--- src/rtl/data_memory_pipe.sv ---
// data_memory_pipe: pipelined data memory with valid/ready requests,
// RD_LAT-deep read pipeline and a hardware zero-fill pass after reset.
// Optional feature macro: DMEM_PARITY_EN (per-word even parity + PERR output).
module data_memory_pipe #(
    parameter int unsigned DW     = 16,
    parameter int unsigned AW     = 6,
    parameter int unsigned RD_LAT = 1
) (
    input  logic          CLK,
    input  logic          RST_N,
    input  logic          REQ_VALID,
    output logic          REQ_READY,
    input  logic          REQ_WE,
    input  logic [AW-1:0] A,
    input  logic [DW-1:0] WD,
    output logic          RSP_VALID,
    output logic [DW-1:0] RD,
    output logic          BUSY
`ifdef DMEM_PARITY_EN
    ,
    output logic          PERR
`endif
);

    localparam int unsigned DEPTH = 1 << AW;
    localparam int unsigned FW    = AW + 1;
`ifdef DMEM_PARITY_EN
    localparam int unsigned MW    = DW + 1;
`else
    localparam int unsigned MW    = DW;
`endif

    // Reject unsupported read latencies at elaboration
    if (RD_LAT < 1 || RD_LAT > 4) begin : g_bad_lat
        $error("data_memory_pipe: RD_LAT must be in 1..4");
    end

    typedef enum logic {
        INIT = 1'b0,
        RUN  = 1'b1
    } state_t;

    state_t          state_q, state_d;
    logic [FW-1:0]   fill_q, fill_d;
    logic            ready_q, ready_d;
    logic            busy_q, busy_d;
    logic            init_we;

    logic            wr_acc;
    logic            rd_acc;
    logic [MW-1:0]   wr_word;
    logic [MW-1:0]   rd_word;

    logic [MW-1:0]   mem [DEPTH];

    logic [RD_LAT-1:0] vld_q;
    logic [DW-1:0]     dat_q [RD_LAT];
`ifdef DMEM_PARITY_EN
    logic [RD_LAT-1:0] perr_q;
`endif

    assign wr_acc  = REQ_VALID & ready_q & REQ_WE;
    assign rd_acc  = REQ_VALID & ready_q & ~REQ_WE;
    assign rd_word = mem[A];
`ifdef DMEM_PARITY_EN
    assign wr_word = {^WD, WD};
`else
    assign wr_word = WD;
`endif

    // FSM state, fill counter and handshake/status registers
    always_ff @(posedge CLK or negedge RST_N) begin
        if (!RST_N) begin
            state_q <= INIT;
            fill_q  <= '0;
            ready_q <= 1'b0;
            busy_q  <= 1'b1;
        end else begin
            state_q <= state_d;
            fill_q  <= fill_d;
            ready_q <= ready_d;
            busy_q  <= busy_d;
        end
    end

    // Next state: walk the whole array once, then stay in RUN until reset
    always_comb begin
        state_d = state_q;
        fill_d  = fill_q;
        ready_d = ready_q;
        busy_d  = busy_q;
        init_we = 1'b0;
        case (state_q)
            INIT: begin
                init_we = 1'b1;
                fill_d  = fill_q + FW'(1);
                if (fill_q == FW'(DEPTH - 1)) begin
                    state_d = RUN;
                    ready_d = 1'b1;
                    busy_d  = 1'b0;
                end
            end
            RUN: begin
                ready_d = 1'b1;
                busy_d  = 1'b0;
            end
            default: begin
                state_d = INIT;
            end
        endcase
    end

    // Storage array: zero-fill during INIT, accepted writes in RUN (not reset)
    always_ff @(posedge CLK) begin
        if (init_we) begin
            mem[fill_q[AW-1:0]] <= '0;
        end else if (wr_acc) begin
            mem[A] <= wr_word;
        end
    end

    // Read pipeline; data stages only advance behind a valid so RD holds
    always_ff @(posedge CLK or negedge RST_N) begin
        if (!RST_N) begin
            vld_q <= '0;
            for (int i = 0; i < int'(RD_LAT); i++) begin
                dat_q[i] <= '0;
            end
`ifdef DMEM_PARITY_EN
            perr_q <= '0;
`endif
        end else begin
            vld_q[0] <= rd_acc;
            if (rd_acc) begin
                dat_q[0] <= rd_word[DW-1:0];
            end
`ifdef DMEM_PARITY_EN
            perr_q[0] <= rd_acc & (^rd_word);
`endif
            for (int i = 1; i < int'(RD_LAT); i++) begin
                vld_q[i] <= vld_q[i-1];
                if (vld_q[i-1]) begin
                    dat_q[i] <= dat_q[i-1];
                end
`ifdef DMEM_PARITY_EN
                perr_q[i] <= perr_q[i-1];
`endif
            end
        end
    end

    assign REQ_READY = ready_q;
    assign BUSY      = busy_q;
    assign RSP_VALID = vld_q[RD_LAT-1];
    assign RD        = dat_q[RD_LAT-1];
`ifdef DMEM_PARITY_EN
    assign PERR      = perr_q[RD_LAT-1];
`endif

endmodule
--- config.mk ---
export PLATFORM = asap7
export DESIGN_NAME = data_memory_pipe
export DESIGN_NICKNAME = d
export VERILOG_FILES = /design/src/rtl/data_memory_pipe.sv
export SDC_FILE = /design/constraint.sdc
export NUM_CORES = 1
export LEC_CHECK = 0
export BUFFER_PORTS_ARGS = -buffer_cell BUFx2_ASAP7_75t_R
export CORE_ASPECT_RATIO = 1.1
export CORE_UTILIZATION = 50
export CORNER = TC
export CTS_CLUSTER_SIZE = 12
export DETAILED_ROUTE_END_ITERATION = 10
export GPL_TIMING_DRIVEN = 0
export PLACE_DENSITY = 0.68
export SETUP_SLACK_MARGIN = 10.0
export SYNTH_ARGS = -nofsm -noshare
export SYNTH_HDL_FRONTEND = slang
export SYNTH_SLANG_ARGS = --single-unit
export TNS_END_PERCENT = 20
--- constraint.sdc ---
# times in ps, capacitances in fF
create_clock -name CLK -period 410 [get_ports CLK]
set_input_delay 102.5 -clock CLK [delete_from_list [all_inputs] [get_ports CLK]]
set_output_delay 102.5 -clock CLK [all_outputs]
set_load 10 [all_outputs]
-- After elaboration in Yosys (flattened, before gate mapping)
Memories as Yosys holds them, arrays and structs flattened. A register that Yosys moved wholly into a read port is not among the register bits.
Cells that the tools add are included.
- register bits: 11
- bits in writable memories: 1024
- input bits: 26
- output and inout port bits: 19
- word-level logic and storage cells: 29
- memories kept: 1
- memory list (memory ; depth ; bits a word ; rd ports ; clocked after memory_dff ; write ports ; RTL line ; source):
    mem ; 64 ; 16 ; 1 ; 1 ; 1 ; 54 ; logic [MW-1:0] mem [DEPTH];
- add/subtract/negate cells: 1
- eq/ne operators: 2
- muxes and demuxes: 13
- bitwise gates (word level): 5
- reduce and logical (&&, ||, !) cells: 2
- operator list (cell ; count):
    $mux W16 ; 1
    $reduce_or A16 Y1 ; 1
    $mux W1 ; 9
    $add A7 B1 Y7 const B ; 1
    $eq A7 B6 Y1 const B ; 1
    $mux W6 ; 1
    $pmux W1 S2 ; 2
    $and A1 B1 Y1 ; 3
    $ne A2 B2 Y1 const B ; 1
    $not A1 Y1 ; 2
    $logic_not A1 Y1 ; 1

-- Logic depth before layout (Yosys ltp)
Gate-level depths: netlist (run 1).
- word-level depth: 7
- depth in mapped cells: 11
- gate-level depth less buffers: 7

-- Least setup slack after synthesis (run 1)
Ideal clock, no wire load.
- kind: input-to-reg
- start: in A[1]
- end: mem mem[8][4] (netlist bit)
- library setup time: 18.0 ps
- arrival time: 362.8 ps
- required time: 392.0 ps
- slack: 29.2 ps
- stages on the path: 9
- path buffers: 3
- cells stage by stage: BUFx2 > OR4x1 > OA21x2 > OR3x1 > OR2x2 > BUFx2 > BUFx3 > NAND2x1 > OA21x2
- longest elaborated chain between the ends: 1
- RTL lines (element ; RTL line ; source):
    from (decl) ; 14 ; input logic [AW-1:0] A,
    $mux W6 (no source line) ; -- ;
    to (decl) ; 54 ;
No other way between the ends.

==> out/results.tsv, run 1 <==
metric	value	unit
dp_slack	-124.8	ps
area_delta_synth_final	7.993	%
setup_ws	-4.654	ps
status	complete, but fails checks	
post-dp-hpwl	17880	um
critPathArrivalTime	513	ps
drt_iter0_drc	1319	
worst_ep_required_time	509	ps
portBuffers	39	
ys_types	36	
path_cells	BUFx2 -> BUFx2 -> NOR2x2 -> BUFx2 -> BUFx2 -> OA211x2 -> OR4x1 -> NAND3x1 -> AND4x1 -> AOI211x1	
path_max_fanout	10	
critPathMaxStageDelay	56	ps
min_period	414.7	ps
crit_top_cell	BUFx2	
maxCapViolations	0	
wl	25250	um
cts_tree	done	
reg2regPathDepth	9	
synth_area_leader_cell	DFFHQNx1	
m2_length	8370	um
clkLatencyLatePin	116	ps
clock_sinks	1051	
power_density	7899	nW/um^2
grt_use_total	17.78	%
path_clk_slew	13	ps
async_flop_share	2.569	%
final.setup_skew	13.05	ps
timing.final.crit_share	101.1	%
routed_via_density	8.990	
cts-htree-levels	3	
yosysMostFrequentCell	NAND2x1	
cp-start-kind	input pin	
yosys.area.top_type_share	40.47	%
ys_ff_latch	1051	
cp-startpoint	A[1]	
multi_input_area	356.8	um^2
worst_pin_slew	141.4	ps
leakage	862.8	nW
synth_flop_cell	DFFHQNx1	
num_vias	57090	
wl_per_cell	3.976	um
placementRows	148	
drtPass1Iterations	6	
report.final.hold_viol_count	0	
cp-endpoint	RD[14]$_DFFE_PN0P_	
synth_area	737.8	um^2
die_area	1633	um^2
yosys_warnings	1	
ys_top_cells_by_area	DFFHQNx1, NAND2x1, OA21x2	
core	1461	um^2
crit_path_end_kind	flip-flop	
fillCellCount	7619	
grt-ovfl-total	0	
final_util	54.54	%
fmax	2.412	GHz
critical-path-top-delay-family	simple AND/OR/NAND/NOR gates	
die_h	42.29	um
crit_path_top_delay_cell	BUFx2	
io_pins	45	
worstPathBufferInverterCount	4	
fp.dieW	38.63	um
place_congestion	0.6786	
synth_seq_area_share	41.86	%
slew_violations	0	
grt_max_degree	28	
initial_utilization	50.51	%
synthTopCellsByCount	NAND2x1, DFFHQNx1, OA21x2, INVx1, OA211x2	
design_area	796.8	um^2
setup_viol	9	
violations	negative setup slack	
reg2reg_setup_slack	-2	ps
fin_total_pwr	0.006294	W
cp_num_cells	10	
regToRegStartpoint	REQ_READY$_DFFE_PN0P_	
hold_path.class	input pin to async pin	
post_dp_cell_area	752.6	um^2
setup-tns-final	-15.90	ps
numCtsBuffers	97	
syn_avg_cell_area	0.1278	um^2
critical_path_class	input pin to flip-flop	
peakVddDrop	0.004480	V
m4_length	3952	um
route.detailed.drc	0	
timing.rr.end	mem[58][8]$_DFFE_PP_	
root_buffer	BUFx8	
drive_gt1_share	38.80	%
slew_headroom	55.83	%
cts_max_path_buffers	3	
final-seq-area	308.8	um^2
syn_inst	5773	
dr_wl_m3	11700	um
ant_nets	0	
antenna_cells	0	
rsz0062_at_grt	true	
grt_pass1_wl	33620	um
nNetsFinal	5992	
grt_pass1_vias	47170	
flip-flops by register name, summed over array words and instances, names as in the netlist:
signal     cells
mem         1024
RD            16
fill_q         7
BUSY           1
REQ_READY      1
RSP_VALID      1
state_q        1
metal layers:
layer | part of all wire [%] | GRT usage, % | vias up
M7 | 0 | 0 | -
M1 | - | - | 19480
M4 | 16 | 7.645 | 634
M5 | 4.7 | 5.474 | 22
M3 | 46 | 34.98 | 5179
M2 | 33 | 39.15 | 31770
M6 | 0.18 | 0.1365 | 0
repair_timing:
action,4_1_cts,5_1_grt
pin swaps,8,22
hold buffers,1,0
setup buffers,8,15
endpoints found under the setup margin,925,858
resized for setup,29,148
hold endpoints to repair,15,0
gates cloned,0,6
cell families after synthesis:
family | count (synthesis) | synth area share (%)
other cells | 1 | 0.005928
xor+xnor | 6 | 0.1304
simple gates | 1920 | 23.43
compound gates | 1706 | 24.30
flops | 1051 | 41.86
buf+inv | 1089 | 10.28
where the power goes:
group	internal (W)	leakage (nW)	switching, W	total (W)
Sequential	0.00303	228	0.00000285	0.00304
Clock	0.00161	50.8	0.00124	0.00285
Combinational	0.000157	584	0.000252	0.000410
Total	0.00480	863	0.00149	0.00629
worst min-delay path by stage:
| stage | cells after the start | from | endpoint | slack [ps] |
|---|---|---|---|---|
| CTS | 2 | RST_N | RSP_VALID$_DFF_PN0_ | 12 |
| global route | 2 | RST_N | fill_q[4]$_DFFE_PN0N_ | 15 |
| detailed placement | 2 | mem[39][10]$_DFFE_PP_ | mem[39][10]$_DFFE_PP_ | 65 |
| floorplan | 1 | RD[12]$_DFFE_PN0P_ | RD[12]$_DFFE_PN0P_ | 61 |
| finish | 2 | RST_N | RSP_VALID$_DFF_PN0_ | 23 |
| global placement | 2 | mem[39][10]$_DFFE_PP_ | mem[39][10]$_DFFE_PP_ | 65 |
final cells by class:
| cell class | instances | share of cell area, % |
|---|---|---|
| inverters | 524 | 2.887 |
| tie cells | 27 | 0.1482 |
| clock inverters | 7 | 0.3184 |
| multi-input cells | 3632 | 44.78 |
| plain buffers | 564 | 7.145 |
| well taps | 371 | 1.358 |
| clock buffers | 105 | 3.859 |
| flip-flops and latches | 1051 | 38.76 |
| repair buffers | 69 | 0.7484 |
per-stage QoR:
stage | instances | hold WS [ps]
final | 6350 | 22.93
after global routing | 6350 | 15.42
after CTS | 6330 | 12.19
after detailed placement | 6209 | 64.73
after global placement | 6209 | 64.69
after floorplan | 5799 | 60.66
cells in the final DEF, fill, tap and decap left out, types with 4 or more instances in the layout:
cell type,instances
AND2x2,32
AND3x1,287
AND4x1,11
AO21x1,279
AOI211x1,17
BUFx12f,38
BUFx16f,88
BUFx2,351
BUFx3,133
BUFx4f,29
BUFx6f,85
BUFx8,9
DFFASRHQNx1,27
DFFHQNx1,1024
INVx1,521
NAND2x1,1245
NAND2x2,68
NAND3x1,30
NOR2x1,5
OA211x2,516
OA21x2,876
OA33x2,5
OAI21x1,7
OR2x2,51
OR3x1,75
OR3x2,6
OR3x4,4
OR4x1,99
TIEHIx1,27
XNOR2x2,6
Note: power is estimated with default switching activity, not from simulation.
==> run 2, diff against run 1 <==
==> constraint.sdc (replaced) <==
# times in ps, capacitances in fF
create_clock -name CLK -period 410 [get_ports CLK]
set_input_delay 82 -clock CLK [delete_from_list [all_inputs] [get_ports CLK]]
set_output_delay 82 -clock CLK [all_outputs]
set_load 10 [all_outputs]
==> out/results.tsv, run 2 (synthesis results as in run 1) <==
metric	value	unit	change
worst_ep_required_time	506	ps	-2 ps
setup_viol	21		+12
numCtsBuffers	97		unchanged
status	complete, but fails checks		
worst_pin_slew	135.6	ps	-5.773 ps
place_congestion	0.6786		unchanged
clock_sinks	1051		unchanged
grt_use_total	17.78	%	about the same
fillCellCount	7610		-0.12%
drt_iter0_drc	1352		+2.5%
timing.final.crit_share	101.9	%	+0.80 points
route.detailed.drc	0		unchanged
mostFrequentLayoutCell	NAND2x1		
drtPass1Iterations	5		-1
largest_reg_flops	1024		unchanged
num_vias	57100		+0.018%
cts-htree-levels	3		unchanged
critPathMaxStageDelay	77	ps	+21 ps
crit_path_top_delay_cell	DFFASRHQNx1		
cts_tree	done		
critPathArrivalTime	514	ps	about the same
reg2reg_setup_slack	-8	ps	-6 ps
dr_wl_m3	11750	um	+0.44%
post-dp-hpwl	17880	um	unchanged
path_max_fanout	10		unchanged
io_pins	45		unchanged
cp-start-kind	flip-flop		
die_h	42.29	um	unchanged
report.final.hold_viol_count	0		unchanged
hold_slack	15.82	ps	-7.110 ps
grt_pass1_vias	47190		+0.036%
path_clk_slew	13	ps	about the same
crit_path_end_kind	flip-flop		
ant_nets	0		unchanged
hold_path.class	input pin to async pin		
setup-tns-final	-41.08	ps	-25.18 ps
wl_per_cell	3.979	um	about the same
final_util	54.96	%	+0.42 points
violations	negative setup slack		
die_area	1633	um^2	unchanged
slew_violations	0		unchanged
setup_ws	-7.942	ps	-3.288 ps
fin_cells	6364		+0.22%
nNetsFinal	6006		+0.23%
initial_utilization	50.51	%	unchanged
grt_max_degree	27		-3.6%
fp.dieW	38.63	um	unchanged
final.setup_skew	13.99	ps	+0.9353 ps
grt-ovfl-total	0		unchanged
portBuffers	39		unchanged
fmax	2.393	GHz	-0.79%
m4_length	3951	um	about the same
clkLatencyLatePin	117	ps	about the same
dp_slack	-104.3	ps	+20.50 ps
cts_max_path_buffers	3		unchanged
dpl.cell_count	6209		unchanged
m2_length	8402	um	+0.38%
area_delta_synth_final	8.817	%	
critical_path_class	flip-flop to flip-flop		
routed_via_density	8.972		-0.20%
root_buffer	BUFx8		
grt_pass1_wl	33620	um	about the same
leakage	876.0	nW	+1.5%
drive_gt1_share	39.93	%	+1.1 points
peakVddDrop	0.004511	V	+0.69%
min_period	417.9	ps	+3.288 ps
maxCapViolations	0		unchanged
multi_input_area	360.2	um^2	+0.96%
final_cell_mix	NAND2x1, DFFHQNx1, OA21x2, INVx1, OA211x2		
core	1461	um^2	unchanged
regMostFlops	mem		
wl	25320	um	+0.30%
final-seq-area	308.8	um^2	unchanged
path_cells	INVx4 -> AND4x1 -> BUFx6f -> BUFx12f -> BUFx2 -> AND2x2 -> BUFx3 -> AND3x1 -> AO21x1		
antenna_cells	0		unchanged
placementRows	148		unchanged
power_density	7842	nW/um^2	-0.71%
slew_headroom	57.63	%	+1.8 points
rsz0062_at_grt	true		
-- run 2: cell count changes in the layout (fill, tap and decap cells not counted) --
| cell | delta |
|---|---|
| NAND2x1 | -59 |
| NAND2x2 | +59 |
| BUFx12f | +8 |
| BUFx3 | +3 |
| BUFx4 | +3 |
| BUFx4f | +1 |
| BUFx6f | -1 |
-- run 2: power breakdown --
group / total (W) / internal [W] / switching [W]
clock: 0.00285 / 0.00161 / 0.00124
sequential: 0.00304 / 0.00303 / 0.00000286
combinational: 0.000411 / 0.000158 / 0.000253
total: 0.00630 / 0.00480 / 0.00149
-- run 2: cell type report --
cell class	instances	area share [%]
Tie cell	27	0.1471
Inverter	524	2.866
Multi-Input combinational cell	3632	44.87
Clock inverter	7	0.3160
Tap cell	371	1.347
Timing Repair Buffer	84	0.9679
Clock buffer	105	3.830
Buffer	563	7.195
Sequential cell	1051	38.47
-- run 2: path summary, 6_finish.rpt --
path	cells after the start	startpoint	to
max	9	REQ_READY$_DFFE_PN0P_	mem[58][8]$_DFFE_PP_
min	5	RST_N	BUSY$_DFFE_PN1P_
max reg2reg	9	REQ_READY$_DFFE_PN0P_	mem[58][8]$_DFFE_PP_
min reg2reg	2	BUSY$_DFFE_PN1P_	BUSY$_DFFE_PN1P_
max in group asynchronous	5	RST_N	RD[2]$_DFFE_PN0P_
min in group CLK	4	WD[11]	mem[4][11]$_DFFE_PP_
-- run 2: worst max-delay path: cells and delay by family (launching register included) --
kind,cells,cell delay (ps)
and+or+nand+nor,3,138
AOI/OAI and AO/OA,1,17
buffers and inverters,5,142
DFF,1,77
-- run 2: timing repair --
item	4_1_cts	5_1_grt
hold buffers	5	0
resized for setup	28	231
setup buffers	8	21
hold endpoints to repair	27	0
pin swaps	8	46
cloned	0	11
setup endpoints to repair	915	865
-- run 2: per-stage QoR --
step / total power, W / cell area [um^2]
floorplan: 0.003407 / 739.0
global route: 0.006364 / 802.9
global placement: 0.003513 / 752.6
finish: 0.006296 / 802.9
detailed placement: 0.003514 / 752.6
CTS: 0.006261 / 787.8
-- run 2: per-layer routing --
metal / up-vias / share of wire [%] / track usage, %
M5: 16 / 4.7 / 5.570
M4: 652 / 16 / 7.732
M1: 19510 / - / -
M3: 5109 / 46 / 34.93
M7: - / 0 / 0
M2: 31810 / 33 / 39.12
M6: 0 / 0.055 / 0
